--- config.mk ---
export PLATFORM = asap7
export DESIGN_NAME = vga_sync_decoder_flat
export DESIGN_NICKNAME = d
export VERILOG_FILES = /design/src/rtl/vga_sync_decoder_if.sv /design/src/rtl/vga_sync_decoder.sv /design/src/flat_wrapper.sv
export SDC_FILE = /design/constraint.sdc
export NUM_CORES = 1
export LEC_CHECK = 0
export BUFFER_PORTS_ARGS = -buffer_cell BUFx2_ASAP7_75t_R
export CORE_MARGIN = 1.2
export CORE_UTILIZATION = 30
export CORNER = WC
export CTS_BUF_LIST = BUFx2_ASAP7_75t_R BUFx4_ASAP7_75t_R BUFx8_ASAP7_75t_R
export DETAILED_ROUTE_END_ITERATION = 10
export PLACE_DENSITY = 0.49
export SETUP_SLACK_MARGIN = 20.0
export SLEW_MARGIN = 20
export SYNTH_ARGS = -nofsm -noshare
export SYNTH_HDL_FRONTEND = slang
export SYNTH_SLANG_ARGS = --single-unit
export TNS_END_PERCENT = 100
--- constraint.sdc ---
# times in ps, capacitances in fF
create_clock -name i_Clk -period 753 [get_ports i_Clk]
set_input_delay 112.95 -clock i_Clk [delete_from_list [all_inputs] [get_ports i_Clk]]
set_output_delay 112.95 -clock i_Clk [all_outputs]
set_load 5 [all_outputs]
--- src/rtl/vga_sync_decoder_if.sv ---
// Incoming VGA stream: active-low sync pulses plus per-colour pixel data,
// all synchronous to the pixel clock.
//   hsync, vsync    : active-low sync pulses
//   red, grn, blu   : pixel data, VIDEO_WIDTH bits each
// master drives the stream (generator / link), slave consumes it (decoder).
interface vga_sync_decoder_if #(
  parameter int VIDEO_WIDTH = 3
);
  logic                   hsync;
  logic                   vsync;
  logic [VIDEO_WIDTH-1:0] red;
  logic [VIDEO_WIDTH-1:0] grn;
  logic [VIDEO_WIDTH-1:0] blu;

  modport master (output hsync, vsync, red, grn, blu);
  modport slave  (input  hsync, vsync, red, grn, blu);
endinterface

--- src/rtl/vga_sync_decoder.sv ---
// Receive-side VGA timing recovery. Rebuilds column/row position from the
// sync rising edges, measures line length and lines per frame against the
// configured totals, and declares lock after LOCK_FRAMES good frames.
//   i_Clk, i_Rst_L        : pixel clock, async active-low reset
//   vid                   : incoming sync + pixel stream (slave modport)
//   o_Col_Count/o_Row_Count: recovered position of the pixel just sampled
//   o_*_Video             : pixel data, zeroed outside the active region
//   o_Active              : locked and inside the visible area
//   o_Frame_Start         : one-cycle pulse at (0,0) while locked
//   o_Locked, o_Err       : timing lock and one-cycle violation pulse
module vga_sync_decoder #(
  parameter int TOTAL_COLS   = 800,
  parameter int TOTAL_ROWS   = 525,
  parameter int ACTIVE_COLS  = 640,
  parameter int ACTIVE_ROWS  = 480,
  parameter int H_BACK_PORCH = 48,
  parameter int V_BACK_PORCH = 33,
  parameter int LOCK_FRAMES  = 2,
  parameter int VIDEO_WIDTH  = 3
) (
  input  logic                   i_Clk,
  input  logic                   i_Rst_L,
  vga_sync_decoder_if.slave      vid,
  output logic [9:0]             o_Col_Count,
  output logic [9:0]             o_Row_Count,
  output logic [VIDEO_WIDTH-1:0] o_Red_Video,
  output logic [VIDEO_WIDTH-1:0] o_Grn_Video,
  output logic [VIDEO_WIDTH-1:0] o_Blu_Video,
  output logic                   o_Active,
  output logic                   o_Frame_Start,
  output logic                   o_Locked,
  output logic                   o_Err
);
  localparam int GW = (LOCK_FRAMES < 2) ? 1 : $clog2(LOCK_FRAMES + 1);

  localparam logic [9:0]    COL_LAST  = 10'(TOTAL_COLS - 1);
  localparam logic [9:0]    ROW_LAST  = 10'(TOTAL_ROWS - 1);
  localparam logic [9:0]    COL_LOAD  = 10'(TOTAL_COLS - H_BACK_PORCH);
  localparam logic [9:0]    ROW_LOAD  = 10'(TOTAL_ROWS - V_BACK_PORCH);
  localparam logic [9:0]    COL_ACT   = 10'(ACTIVE_COLS);
  localparam logic [9:0]    ROW_ACT   = 10'(ACTIVE_ROWS);
  localparam logic [10:0]   LEN_GOOD  = 11'(TOTAL_COLS);
  localparam logic [10:0]   LEN_SAT   = 11'(2 * TOTAL_COLS);
  localparam logic [9:0]    ROWS_GOOD = 10'(TOTAL_ROWS);
  localparam logic [GW-1:0] GOOD_LOCK = GW'(LOCK_FRAMES);
  localparam logic [GW-1:0] GOOD_ONE  = GW'(1);

  typedef enum logic [1:0] {UNLOCKED, CHECK, LOCKED} state_t;

  state_t          state, state_nx;
  logic            prev_hsync, prev_vsync;
  logic [9:0]      col, row, col_nx, row_nx;
  logic [10:0]     line_len, len_nx;
  logic [9:0]      line_cnt, cnt_nx;
  logic            hlen_valid, vlen_valid, frame_err;
  logic [GW-1:0]   good_frames, good_nx;
  logic            h_rise, v_rise, col_wrap;
  logic            err_h, err_v, err_sat, err, frame_good;
  logic            lock_nx, active_nx;

  always_comb begin
    h_rise   = ~prev_hsync & vid.hsync;
    v_rise   = ~prev_vsync & vid.vsync;
    // A sync-driven column load is not a wrap, so it never advances the row.
    col_wrap = ~h_rise & (col == COL_LAST);

    if (h_rise)        col_nx = COL_LOAD;
    else if (col_wrap) col_nx = '0;
    else               col_nx = col + 10'd1;

    if (v_rise)        row_nx = ROW_LOAD;
    else if (col_wrap) row_nx = (row == ROW_LAST) ? '0 : row + 10'd1;
    else               row_nx = row;

    // line_len holds clocks-since-rise minus one at the next rise edge.
    err_h   = h_rise & hlen_valid & ((line_len + 11'd1) != LEN_GOOD);
    err_sat = ~h_rise & (line_len == (LEN_SAT - 11'd1));
    err_v   = v_rise & vlen_valid & (line_cnt != ROWS_GOOD);
    err     = err_h | err_v | err_sat;

    if (h_rise)                  len_nx = '0;
    else if (line_len == LEN_SAT) len_nx = LEN_SAT;
    else                         len_nx = line_len + 11'd1;

    // A coincident HSync rise belongs to the frame that starts on this edge.
    if (v_rise)                        cnt_nx = {9'd0, h_rise};
    else if (h_rise && line_cnt != '1) cnt_nx = line_cnt + 10'd1;
    else                               cnt_nx = line_cnt;

    frame_good = v_rise & vlen_valid & ~frame_err & ~err;

    state_nx = state;
    good_nx  = good_frames;
    if (err) begin
      state_nx = UNLOCKED;
      good_nx  = '0;
    end else if (v_rise) begin
      case (state)
        UNLOCKED: if (frame_good) begin
          good_nx  = GOOD_ONE;
          state_nx = (GOOD_LOCK == GOOD_ONE) ? LOCKED : CHECK;
        end
        CHECK: if (frame_good) begin
          good_nx = good_frames + GOOD_ONE;
          if ((good_frames + GOOD_ONE) == GOOD_LOCK) state_nx = LOCKED;
        end else begin
          state_nx = UNLOCKED;
          good_nx  = '0;
        end
        LOCKED:  state_nx = LOCKED;
        default: begin
          state_nx = UNLOCKED;
          good_nx  = '0;
        end
      endcase
    end

    lock_nx   = (state_nx == LOCKED);
    active_nx = lock_nx & (col_nx < COL_ACT) & (row_nx < ROW_ACT);
  end

  always_ff @(posedge i_Clk or negedge i_Rst_L) begin
    if (!i_Rst_L) begin
      state         <= UNLOCKED;
      prev_hsync    <= 1'b1;
      prev_vsync    <= 1'b1;
      col           <= '0;
      row           <= '0;
      line_len      <= '0;
      line_cnt      <= '0;
      hlen_valid    <= 1'b0;
      vlen_valid    <= 1'b0;
      frame_err     <= 1'b0;
      good_frames   <= '0;
      o_Red_Video   <= '0;
      o_Grn_Video   <= '0;
      o_Blu_Video   <= '0;
      o_Active      <= 1'b0;
      o_Frame_Start <= 1'b0;
      o_Locked      <= 1'b0;
      o_Err         <= 1'b0;
    end else begin
      state         <= state_nx;
      prev_hsync    <= vid.hsync;
      prev_vsync    <= vid.vsync;
      col           <= col_nx;
      row           <= row_nx;
      line_len      <= len_nx;
      line_cnt      <= cnt_nx;
      // Losing HSync invalidates both measurements until fresh rises arrive.
      hlen_valid    <= ~err_sat & (h_rise | hlen_valid);
      vlen_valid    <= ~err_sat & (v_rise | vlen_valid);
      frame_err     <= ~v_rise & (frame_err | err);
      good_frames   <= good_nx;
      o_Red_Video   <= active_nx ? vid.red : '0;
      o_Grn_Video   <= active_nx ? vid.grn : '0;
      o_Blu_Video   <= active_nx ? vid.blu : '0;
      o_Active      <= active_nx;
      o_Frame_Start <= lock_nx & (col_nx == '0) & (row_nx == '0);
      o_Locked      <= lock_nx;
      o_Err         <= err;
    end
  end

  assign o_Col_Count = col;
  assign o_Row_Count = row;
endmodule
--- src/flat_wrapper.sv ---
// flat-port wrapper written by rule: the top's interface ports become plain ports
module vga_sync_decoder_flat 
#(
  parameter int TOTAL_COLS   = 800,
  parameter int TOTAL_ROWS   = 525,
  parameter int ACTIVE_COLS  = 640,
  parameter int ACTIVE_ROWS  = 480,
  parameter int H_BACK_PORCH = 48,
  parameter int V_BACK_PORCH = 33,
  parameter int LOCK_FRAMES  = 2,
  parameter int VIDEO_WIDTH  = 3
)
  (i_Clk, i_Rst_L, o_Col_Count, o_Row_Count, o_Red_Video, o_Grn_Video, o_Blu_Video, o_Active, o_Frame_Start, o_Locked, o_Err, vid_hsync, vid_vsync, vid_red, vid_grn, vid_blu);
  vga_sync_decoder_if #(.VIDEO_WIDTH(VIDEO_WIDTH)) vid_i ();
  input  logic i_Clk;
  input  logic i_Rst_L;
  output logic [9:0] o_Col_Count;
  output logic [9:0] o_Row_Count;
  output logic [VIDEO_WIDTH-1:0] o_Red_Video;
  output logic [VIDEO_WIDTH-1:0] o_Grn_Video;
  output logic [VIDEO_WIDTH-1:0] o_Blu_Video;
  output logic o_Active;
  output logic o_Frame_Start;
  output logic o_Locked;
  output logic o_Err;
  input wire logic [$bits(vid_i.hsync)-1:0] vid_hsync;
  input wire logic [$bits(vid_i.vsync)-1:0] vid_vsync;
  input wire logic [$bits(vid_i.red)-1:0] vid_red;
  input wire logic [$bits(vid_i.grn)-1:0] vid_grn;
  input wire logic [$bits(vid_i.blu)-1:0] vid_blu;
  assign vid_i.hsync = vid_hsync;
  assign vid_i.vsync = vid_vsync;
  assign vid_i.red = vid_red;
  assign vid_i.grn = vid_grn;
  assign vid_i.blu = vid_blu;
  vga_sync_decoder #(.TOTAL_COLS(TOTAL_COLS), .TOTAL_ROWS(TOTAL_ROWS), .ACTIVE_COLS(ACTIVE_COLS), .ACTIVE_ROWS(ACTIVE_ROWS), .H_BACK_PORCH(H_BACK_PORCH), .V_BACK_PORCH(V_BACK_PORCH), .LOCK_FRAMES(LOCK_FRAMES), .VIDEO_WIDTH(VIDEO_WIDTH)) u_core (.i_Clk(i_Clk), .i_Rst_L(i_Rst_L), .vid(vid_i), .o_Col_Count(o_Col_Count), .o_Row_Count(o_Row_Count), .o_Red_Video(o_Red_Video), .o_Grn_Video(o_Grn_Video), .o_Blu_Video(o_Blu_Video), .o_Active(o_Active), .o_Frame_Start(o_Frame_Start), .o_Locked(o_Locked), .o_Err(o_Err));
endmodule
==> results of run 1 <==
layer usage:
layer / vias up / global-route usage [%] / share of wire, %
M7: - / 0 / 0
M6: 0 / 0 / 0
M5: 0 / 2.33 / 3.7
M4: 39 / 1.30 / 5.1
M3: 142 / 10.1 / 48
M2: 1901 / 12.2 / 43
M1: 1248 / - / -
registers in the layout, summed over array words and instances, names as in the netlist:
register,cells
u_core.o_Col_Count,10
u_core.o_Row_Count,10
u_core.o_Active,1
u_core.o_Blu_Video,3
u_core.line_cnt,10
u_core.hlen_valid,1
u_core.good_frames,2
u_core.line_len,11
u_core.o_Frame_Start,1
u_core.prev_hsync,1
u_core.prev_vsync,1
u_core.o_Red_Video,3
u_core.o_Err,1
u_core.o_Locked,1
u_core.state,2
u_core.vlen_valid,1
u_core.frame_err,1
u_core.o_Grn_Video,3
critical path, cell delays in order, from the launching register on:
cell and delay, ps:
DFFASRHQNx1 118, OR5x1 85, OR5x1 125, OR5x1 100
XNOR2x1 35, OA21x2 63, AND3x2 50
through the flow:
| stage | util (%) | power (W) |
|---|---|---|
| after floorplan | - | 0.0000917 |
| after global placement | 35.8 | 0.0000992 |
| after detailed placement | 35.8 | 0.0000993 |
| after CTS | 36.6 | 0.000147 |
| after global routing | 36.6 | 0.000152 |
| final | 36.6 | 0.000145 |
worst max-delay path by stage:
stage / end / slack (ps) / start
floorplan: u_core.o_Blu_Video[0] / 188 / u_core.o_Col_Count[0]
global placement: u_core.o_Blu_Video[1] / 142 / vid_hsync
detailed placement: u_core.o_Grn_Video[0] / 134 / vid_hsync
CTS: u_core.o_Grn_Video[0] / 145 / u_core.o_Col_Count[0]
global route: u_core.o_Grn_Video[0] / 131 / u_core.o_Col_Count[0]
finish: u_core.o_Grn_Video[0] / 146 / u_core.o_Col_Count[0]
synthesized netlist by cell type (2+ instances only):
master,instances,area [um^2]
DFFASRHQNx1,63,23.9
INVx1,56,2.45
AND2x2,20,1.75
AND3x1,17,1.49
AO21x1,17,1.49
NAND2x1,16,1.40
OAI21x1,14,1.63
OR3x1,14,1.22
NOR2x1,11,0.962
AND3x2,9,0.919
OA21x2,9,0.919
OR2x2,9,0.787
AND4x1,8,0.816
BUFx2,8,0.583
OR5x1,8,0.933
AOI21x1,7,0.816
XNOR2x2,7,1.12
AND5x1,5,0.583
XOR2x2,5,0.802
OA211x2,4,0.467
OR4x1,4,0.408
AO22x1,2,0.262
AO32x1,2,0.233
BUFx6f,2,0.292
power by group through the flow:
| stage | logic [W] | clock network [W] | registers (W) |
|---|---|---|---|
| after global placement | 0.0000306 | 0 | 0.0000685 |
| final | 0.0000306 | 0.0000475 | 0.0000673 |
| after global routing | 0.0000325 | 0.0000513 | 0.0000678 |
| after detailed placement | 0.0000306 | 0 | 0.0000686 |
| after floorplan | 0.0000240 | 0 | 0.0000677 |
| after CTS | 0.0000308 | 0.0000489 | 0.0000673 |
area by class of cell:
class,instances,area [um^2]
well taps,92,2.68
flip-flops and latches,63,23.9
tie cells,63,2.76
fillers,802,98.6
repair buffers,48,3.51
clock inverters,2,0.117
multi-input cells,196,20.4
inverters,56,2.45
clock buffers,11,1.17
kinds of logic after synthesis:
logic type | after synthesis
DFF | 63
other | 1
buffers and inverters | 66
xor gates and xnor gates | 13
AOI/OAI and AO/OA | 59
and+or+nand+nor | 124
==> flow_metrics.env, run 1 <==
export IMPL_place_gp_congestion=0.541
export IMPL_place_ws_ps=134
export IMPL_nets=450
export IMPL_areaGrowthSynthToFinish_pct=19.5
export IMPL_post_drt_wl_per_cell_um=1.78
export IMPL_clkSinkCount=63
export IMPL_synth_main_ff_cell="DFFASRHQNx1"
export IMPL_grt_max_degree=42
export IMPL_clockPowerShare_pct=32.7
export IMPL_final_area_um2=57.0
export IMPL_cp_arrival_ps=669
export IMPL_yosys_area_share_simple_pct=24.5
export IMPL_outcome="finished clean"
export IMPL_drt_total_wl_um=946
export IMPL_routedLengthm2_um=408
export IMPL_syn_inst=326
export IMPL_wl_m4_um=48
export IMPL_drtIter0Drc=147
export IMPL_p_leak_nw=600
export IMPL_fin_hold_ws_ps=23.6
export IMPL_ios=46
export IMPL_grt_pass1_vias=3056
export IMPL_synth_comb_area_leader="simple AND/OR/NAND/NOR gates"
export IMPL_power_switching_w=0.0000491
export IMPL_grt_first_pass_wirelength_mm=1.53
export IMPL_final_setup_worst_slack_ps=146
export IMPL_dp_cells=518
export IMPL_clockBufferDepth=2
export IMPL_htreeDepth=3
export IMPL_cp_max_fo=10
export IMPL_rsz0062_at_grt="false"
export IMPL_pwr_share_comb_pct=21.1
export IMPL_io_buffers=45
export IMPL_relSlewSlack_pct=32.3
export IMPL_synth_compound_area_share_pct=13.9
export IMPL_core_um2=156
export IMPL_period_share_pct=80.7
export IMPL_die_area_um2=225
export IMPL_synth_cell_type_count=33
export IMPL_finalMaxSlewViolations=0
export IMPL_ys_async_sr_fraction_pct=100
export IMPL_syn_area_per_cell_um2=0.146
export IMPL_p_seq_share_pct=46.3
export IMPL_synth_xor_area_share_pct=4.40
export IMPL_crit_type="reg2reg"
export IMPL_insertion_delay_ps=90
export IMPL_end_kind="flop"
export IMPL_fin_crit_ps=607
export IMPL_peakVddDrop_uv=685
export IMPL_power_density_nw_per_um2=2550
export IMPL_yosysWarnings=1
export IMPL_holdPathEnd="u_core.prev_hsync"
export IMPL_drv_cap=0
export IMPL_place_hpwl_um=675
export IMPL_fp_dieH_um=15.0
export IMPL_ys_seq_area_share_pct=50.1
export IMPL_worstHoldPathType="in2reg"
export IMPL_start_util_pct=30.7
export IMPL_ant_nets=0
export IMPL_grt_util_all_layers_pct=5.27
export IMPL_final_cells=531
export IMPL_wl_m3_um=454
export IMPL_final_setup_tns_ps=0
export IMPL_reg2reg_from="u_core.o_Col_Count[0]"
export IMPL_rows=46
export IMPL_dr_pass1_iters=4
export IMPL_cts_setup_buffers=0
export IMPL_place_area_um2=55.7
export IMPL_finalHoldViolCount=0
export IMPL_min_from="vid_hsync"
export IMPL_min_path_cells=1
export IMPL_ys_ff_latch=63
export IMPL_worst_pin_slew_ps=217
export IMPL_cts_resized=0
export IMPL_setup_viol=0
export IMPL_drive_gt1_share_pct=29.4
export IMPL_yosys_area_share_adder_pct=0
export IMPL_antenna_cells=0
export IMPL_cts_buffers=9
export IMPL_p_int_w=0.0000957
export IMPL_rr_worst_depth=6
export IMPL_r2r_slack_ps=146
export IMPL_fp_dieW_um=15.0
export IMPL_cts_root_buf="BUFx4"
export IMPL_critPathRequiredTime_ps=815
export IMPL_final_cell_mix="63 x DFFASRHQNx1, 63 x TIEHIx1, 56 x INVx1"
export IMPL_max_freq_ghz=1.65
export IMPL_critPathLaunchType="flop"
export IMPL_viasPerCell=6.27
export IMPL_rr_endpoint="u_core.o_Grn_Video[0]"
export IMPL_cts_tree="built"
export IMPL_grt_overflow=0
export IMPL_swShare_pct=33.8
export IMPL_drcViolationCount=0
export IMPL_hold_buffers=0
export IMPL_clk_pin_slew_ps=31
export IMPL_finClkSkew_ps=5.53
export IMPL_syn_cell_area_um2=47.7
export IMPL_vias=3330
(Power assumes the default switching activity.)
==> run 2, diff against run 1 <==
--- a/config.mk
+++ b/config.mk
@@ -11,7 +11,7 @@
 export CORNER = WC
 export CTS_BUF_LIST = BUFx2_ASAP7_75t_R BUFx4_ASAP7_75t_R BUFx8_ASAP7_75t_R
 export DETAILED_ROUTE_END_ITERATION = 10
-export PLACE_DENSITY = 0.49
+export PLACE_DENSITY = 0.5
 export SETUP_SLACK_MARGIN = 20.0
 export SLEW_MARGIN = 20
 export SYNTH_ARGS = -nofsm -noshare
==> constraint.sdc (replaced) <==
# times in ps, capacitances in fF
create_clock -name i_Clk -period 500 [get_ports i_Clk]
set_input_delay 75 -clock i_Clk [delete_from_list [all_inputs] [get_ports i_Clk]]
set_output_delay 75 -clock i_Clk [all_outputs]
set_load 5 [all_outputs]
==> run 2 against run 1 <==
  * The run now ends with negative setup slack unresolved
  * Power rose by 60%
  * Worst setup slack got worse by 170 ps
  * Register-to-register slack got worse by 170 ps
  * First-iteration DRC count fell by 68%
  * Clock power rose by 61%
  * Global-route usage rose by 0.41 points
  * Hold slack got worse by 15 ps
==> flow_metrics.env, run 2 (synthesis results as in run 1) <==
export IMPL_r2r_slack_ps=-22
export IMPL_worstHoldPathType="in2async"
export IMPL_cp_cell_sequence="OR5x1 > OR5x1 > OR5x1 > XNOR2x1 > OA211x2 > AND4x2"
export IMPL_end_kind="flop"
export IMPL_ios=46
export IMPL_dr_pass1_iters=2
export IMPL_largest_reg_flops=11
export IMPL_insertion_delay_ps=92
export IMPL_finalMaxSlewViolations=0
export IMPL_cp_num_buf_inv=0
export IMPL_io_buffers=45
export IMPL_grt_pass1_vias=3441
export IMPL_violations="negative setup slack"
export IMPL_p_int_w=0.000148
export IMPL_crit_type="reg2reg"
export IMPL_wl_m4_um=69
export IMPL_power_switching_w=0.0000832
export IMPL_power_density_nw_per_um2=3690
export IMPL_post_drt_wl_per_cell_um=1.65
export IMPL_worst_pin_slew_ps=170
export IMPL_drtIter0Drc=47
export IMPL_grt_overflow=0
export IMPL_vias=3569
export IMPL_core_um2=156
export IMPL_grt_max_degree=29
export IMPL_slowest_stage="DFFASRHQNx1"
export IMPL_viasPerCell=5.93
export IMPL_finalHoldViolCount=0
export IMPL_place_area_um2=59.5
export IMPL_grt_use_m4_pct=1.75
export IMPL_critPathLaunchType="flop"
export IMPL_htreeDepth=3
export IMPL_critPathRequiredTime_ps=564
export IMPL_fin_hold_ws_ps=9.02
export IMPL_grt_busiest_layer="M2"
export IMPL_nets=518
export IMPL_routedLengthm2_um=400
export IMPL_peakVddDrop_uv=1080
export IMPL_max_freq_ghz=1.92
export IMPL_gr_usage_m3_pct=11.1
export IMPL_cts_tree="built"
export IMPL_p_seq_share_pct=41.6
export IMPL_outcome="finished, violations left"
export IMPL_place_hpwl_um=738
export IMPL_cp_max_fo=4
export IMPL_swShare_pct=35.8
export IMPL_grt_first_pass_wirelength_mm=1.64
export IMPL_grtUsagem2_pct=12.6
export IMPL_rows=46
export IMPL_clkSinkCount=63
export IMPL_wl_m3_um=489
export IMPL_grt_util_all_layers_pct=5.68
export IMPL_drt_total_wl_um=993
export IMPL_final_setup_worst_slack_ps=-22.1
export IMPL_layout_commonest_cell="BUFx2"
export IMPL_antenna_cells=0
export IMPL_start_util_pct=30.7
export IMPL_place_gp_congestion=0.543
export IMPL_cts_buffers=9
export IMPL_p_leak_nw=723
export IMPL_rsz0062_at_grt="true"
export IMPL_regMostFlops="u_core.line_len"
export IMPL_ant_nets=0
export IMPL_cp_arrival_ps=586
export IMPL_critical_path_top_delay_family="simple AND/OR/NAND/NOR gates"
export IMPL_drive_gt1_share_pct=39.8
export IMPL_critPathMaxStageDelay_ps=98
export IMPL_finClkSkew_ps=6.19
export IMPL_fp_dieH_um=15.0
export IMPL_period_share_pct=104
export IMPL_clk_pin_slew_ps=34
export IMPL_final_cell_mix="105 x BUFx2, 63 x DFFASRHQNx1, 63 x TIEHIx1"
export IMPL_dp_cells=570
export IMPL_setup_viol=11
export IMPL_fin_crit_ps=522
export IMPL_place_ws_ps=-30.1
export IMPL_drcViolationCount=0
export IMPL_clockBufferDepth=2
export IMPL_final_setup_tns_ps=-214
export IMPL_final_cells=602
export IMPL_pwr_share_comb_pct=25.5
export IMPL_clockPowerShare_pct=33.0
export IMPL_worst_path_most_repeated_cell="OR5x1"
export IMPL_cts_root_buf="BUFx4"
export IMPL_final_area_um2=62.8
export IMPL_fp_dieW_um=15.0
export IMPL_die_area_um2=225
export IMPL_drv_cap=0
export IMPL_relSlewSlack_pct=46.9
export IMPL_areaGrowthSynthToFinish_pct=31.7
run 2: timing repair:
item                                    in CTS  in global routing
endpoints found under the setup margin      14                 15
hold buffers                                11                  0
endpoints found under the hold margin       28                  0
setup buffers                                2                  1
pin swaps                                   11                  5
gates cloned                                 2                  0
resized for setup                            9                  4
run 2: path summary, 6_finish.rpt:
| path | from | to | cells after the start |
|---|---|---|---|
| max reg2reg | u_core.o_Col_Count[1] | u_core.o_Frame_Start | 6 |
| max in group asynchronous | i_Rst_L | u_core.line_len[9] | 3 |
| min | i_Rst_L | u_core.o_Row_Count[8] | 2 |
| min in group i_Clk | vid_hsync | u_core.prev_hsync | 2 |
| min reg2reg | u_core.frame_err | u_core.frame_err | 1 |
| max | u_core.o_Col_Count[1] | u_core.o_Frame_Start | 6 |
run 2: stage by stage:
stage	power (W)	utilization, %
2_1_floorplan	0.000138	-
3_3_place_gp	0.000156	38.3
3_5_place_dp	0.000157	38.3
4_1_cts	0.000235	40.2
5_1_grt	0.000243	40.4
6_report	0.000232	40.4
run 2: layer usage:
metal,part of all wire [%],vias up
M1,-,1392
M2,40,1978
M3,49,160
M4,6.9,39
M5,3.4,0
M6,0,0
M7,0,-
run 2: area by class of cell:
cell class / instances / area [um^2]
clock buffer: 9 / 0.919
multi-input combinational: 198 / 21.0
inverter: 56 / 2.48
timing repair buffer: 114 / 8.56
fill: 811 / 92.8
sequential: 63 / 23.9
tie: 63 / 2.76
tap: 92 / 2.68
clock inverter: 7 / 0.583
run 2: power groups by stage:
stage               Clock (W)  Sequential (W)  Combinational (W)
global route        0.0000832       0.0000969          0.0000625
detailed placement          0       0.0000988          0.0000579
finish              0.0000766       0.0000965          0.0000591
floorplan                   0        0.000102          0.0000359
CTS                 0.0000788       0.0000965          0.0000594
global placement            0       0.0000986          0.0000578
==> run 3, diff against run 2 <==
--- a/config.mk
+++ b/config.mk
@@ -11,6 +11,7 @@
 export CORNER = WC
 export CTS_BUF_LIST = BUFx2_ASAP7_75t_R BUFx4_ASAP7_75t_R BUFx8_ASAP7_75t_R
 export DETAILED_ROUTE_END_ITERATION = 10
+export HOLD_SLACK_MARGIN = 15.0
 export PLACE_DENSITY = 0.5
 export SETUP_SLACK_MARGIN = 20.0
 export SLEW_MARGIN = 20
==> run 3 against run 2 <==
  * Cell count increased by 0.83%
  * Via count grew 1.1%
  * Critical path type unchanged
  * Clock skew up 0.38 ps
  * Clock power is essentially flat
  * Die area is the same
  * Highest routed layer unchanged
  * Register-to-register slack barely moved
  * The run still ends with negative setup slack unresolved
==> flow_metrics.env, run 3 (synthesis results as in run 1) <==
export IMPL_fin_hold_ws_ps=26.4
export IMPL_rsz0062_at_grt="true"
export IMPL_total_power_w=0.000233
export IMPL_insertion_delay_ps=92
export IMPL_io_buffers=45
export IMPL_max_freq_ghz=1.91
export IMPL_ios=46
export IMPL_finClkSkew_ps=6.57
export IMPL_final_cell_mix="110 x BUFx2, 63 x DFFASRHQNx1, 63 x TIEHIx1"
export IMPL_setup_viol=11
export IMPL_worst_pin_slew_ps=169
export IMPL_p_leak_nw=728
export IMPL_place_gp_congestion=0.543
export IMPL_drt_total_wl_mm=1.01
export IMPL_cts_buffers=9
export IMPL_grt_max_degree=29
export IMPL_core_um2=156
export IMPL_grt_first_pass_wirelength_mm=1.66
export IMPL_clkSinkCount=63
export IMPL_post_drt_wl_per_cell_um=1.66
export IMPL_rr_worst_depth=6
export IMPL_cts_tree="built"
export IMPL_drv_cap=0
export IMPL_layout_commonest_cell="BUFx2"
export IMPL_crit_type="reg2reg"
export IMPL_end_kind="flop"
export IMPL_areaGrowthSynthToFinish_pct=32.5
export IMPL_relSlewSlack_pct=47.3
export IMPL_cp_arrival_ps=587
export IMPL_largest_reg_flops=11
export IMPL_wl_m4_um=75
export IMPL_drtIter0Drc=51
export IMPL_drcViolationCount=0
export IMPL_cts_root_buf="BUFx4"
export IMPL_rows=46
export IMPL_drive_gt1_share_pct=40.4
export IMPL_grt_overflow=0
export IMPL_die_area_um2=225
export IMPL_top_layer="M5"
export IMPL_ant_nets=0
export IMPL_final_setup_worst_slack_ps=-22.9
export IMPL_dr_pass1_iters=2
export IMPL_outcome="finished, violations left"
export IMPL_nets=523
export IMPL_fp_dieW_um=15.0
export IMPL_critPathLaunch="u_core.o_Col_Count[1]"
export IMPL_vias=3609
export IMPL_place_hpwl_um=738
export IMPL_rr_endpoint="u_core.o_Frame_Start"
export IMPL_finalHoldViolCount=0
export IMPL_start_util_pct=30.7
export IMPL_power_density_nw_per_um2=3690
export IMPL_reg2reg_from="u_core.o_Col_Count[1]"
export IMPL_wl_m3_um=491
export IMPL_nFillCells=810
export IMPL_clk_pin_slew_ps=35
export IMPL_antenna_cells=0
export IMPL_period_share_pct=105
export IMPL_cp_max_fo=4
export IMPL_fp_dieH_um=15.0
export IMPL_viasPerCell=5.95
export IMPL_worstHoldPathType="in2reg"
export IMPL_peakVddDrop_uv=1080
export IMPL_regMostFlops="u_core.line_len"
export IMPL_r2r_slack_ps=-23
export IMPL_clockBufferDepth=2
export IMPL_finalMaxSlewViolations=0
export IMPL_grt_pass1_vias=3483
export IMPL_cp_endpoint="u_core.o_Frame_Start"
export IMPL_violations="negative setup slack"
export IMPL_routedLengthm2_um=404
export IMPL_critPathRequiredTime_ps=564
export IMPL_critPathLaunchType="flop"
export IMPL_htreeDepth=3
export IMPL_fin_crit_ps=523
export IMPL_grt_util_all_layers_pct=5.77
## run 3: final cells by class
class / instances / area, um^2 / share of cell area [%]
Sequential cell: 63 / 23.9 / 37.8
Multi-Input combinational cell: 198 / 21.0 / 33.2
Timing Repair Buffer: 119 / 8.92 / 14.1
Clock inverter: 7 / 0.583 / 0.923
Clock buffer: 9 / 0.919 / 1.45
Tap cell: 92 / 2.68 / 4.25
Tie cell: 63 / 2.76 / 4.36
Inverter: 56 / 2.48 / 3.92
## run 3: power breakdown
part | switching (W) | leakage, nW | internal (W)
Clock | 0.0000462 | 24.0 | 0.0000305
Sequential | 0.00000535 | 138 | 0.0000910
Combinational | 0.0000321 | 566 | 0.0000270
Total | 0.0000837 | 728 | 0.000149
## run 3: worst min path at each step
| stage | startpoint | end | slack (ps) | depth (start not counted) |
|---|---|---|---|---|
| 2_1_floorplan | i_Rst_L | u_core.prev_hsync | 32 | 0 |
| 3_3_place_gp | u_core.frame_err | u_core.frame_err | 85 | 1 |
| 3_5_place_dp | u_core.frame_err | u_core.frame_err | 86 | 1 |
| 4_1_cts | vid_blu[1] | u_core.o_Blu_Video[1] | 23 | 3 |
| 5_1_grt | vid_grn[2] | u_core.o_Grn_Video[2] | 18 | 3 |
| 6_report | vid_blu[0] | u_core.o_Blu_Video[0] | 26 | 3 |
## run 3: critical path: stages, from the launching register on
cell	delay (ps)
DFFASRHQNx1	99
OR5x1	80
OR5x1	83
OR5x1	89
XNOR2x1	40
OA211x2	51
AND4x2	52
## run 3: timing repair
item / 4_1_cts / 5_1_grt
resized for setup: 9 / 4
hold buffers: 16 / 0
cloned: 2 / 0
setup buffers: 2 / 1
endpoints found under the hold margin: 29 / 0
setup endpoints to repair: 14 / 15
pin swaps: 11 / 5
## run 3: per-stage QoR
stage	area (um^2)	std cells	setup slack, ps	TNS (ps)	utilization (%)
floorplan	50.4	388	-50.8	-538	-
global placement	59.5	570	-25.4	-265	38.3
detailed placement	59.5	570	-30.1	-310	38.3
CTS	62.9	606	-24.4	-244	40.4
global route	63.2	607	-35.3	-371	40.6
finish	63.2	607	-22.9	-223	40.6
## run 3: layer usage
layer | vias up | GRT usage, %
M7 | - | 0
M2 | 1991 | 12.8
M5 | 0 | 2.42
M3 | 173 | 11.2
M1 | 1402 | -
M6 | 0 | 0
M4 | 43 | 1.84
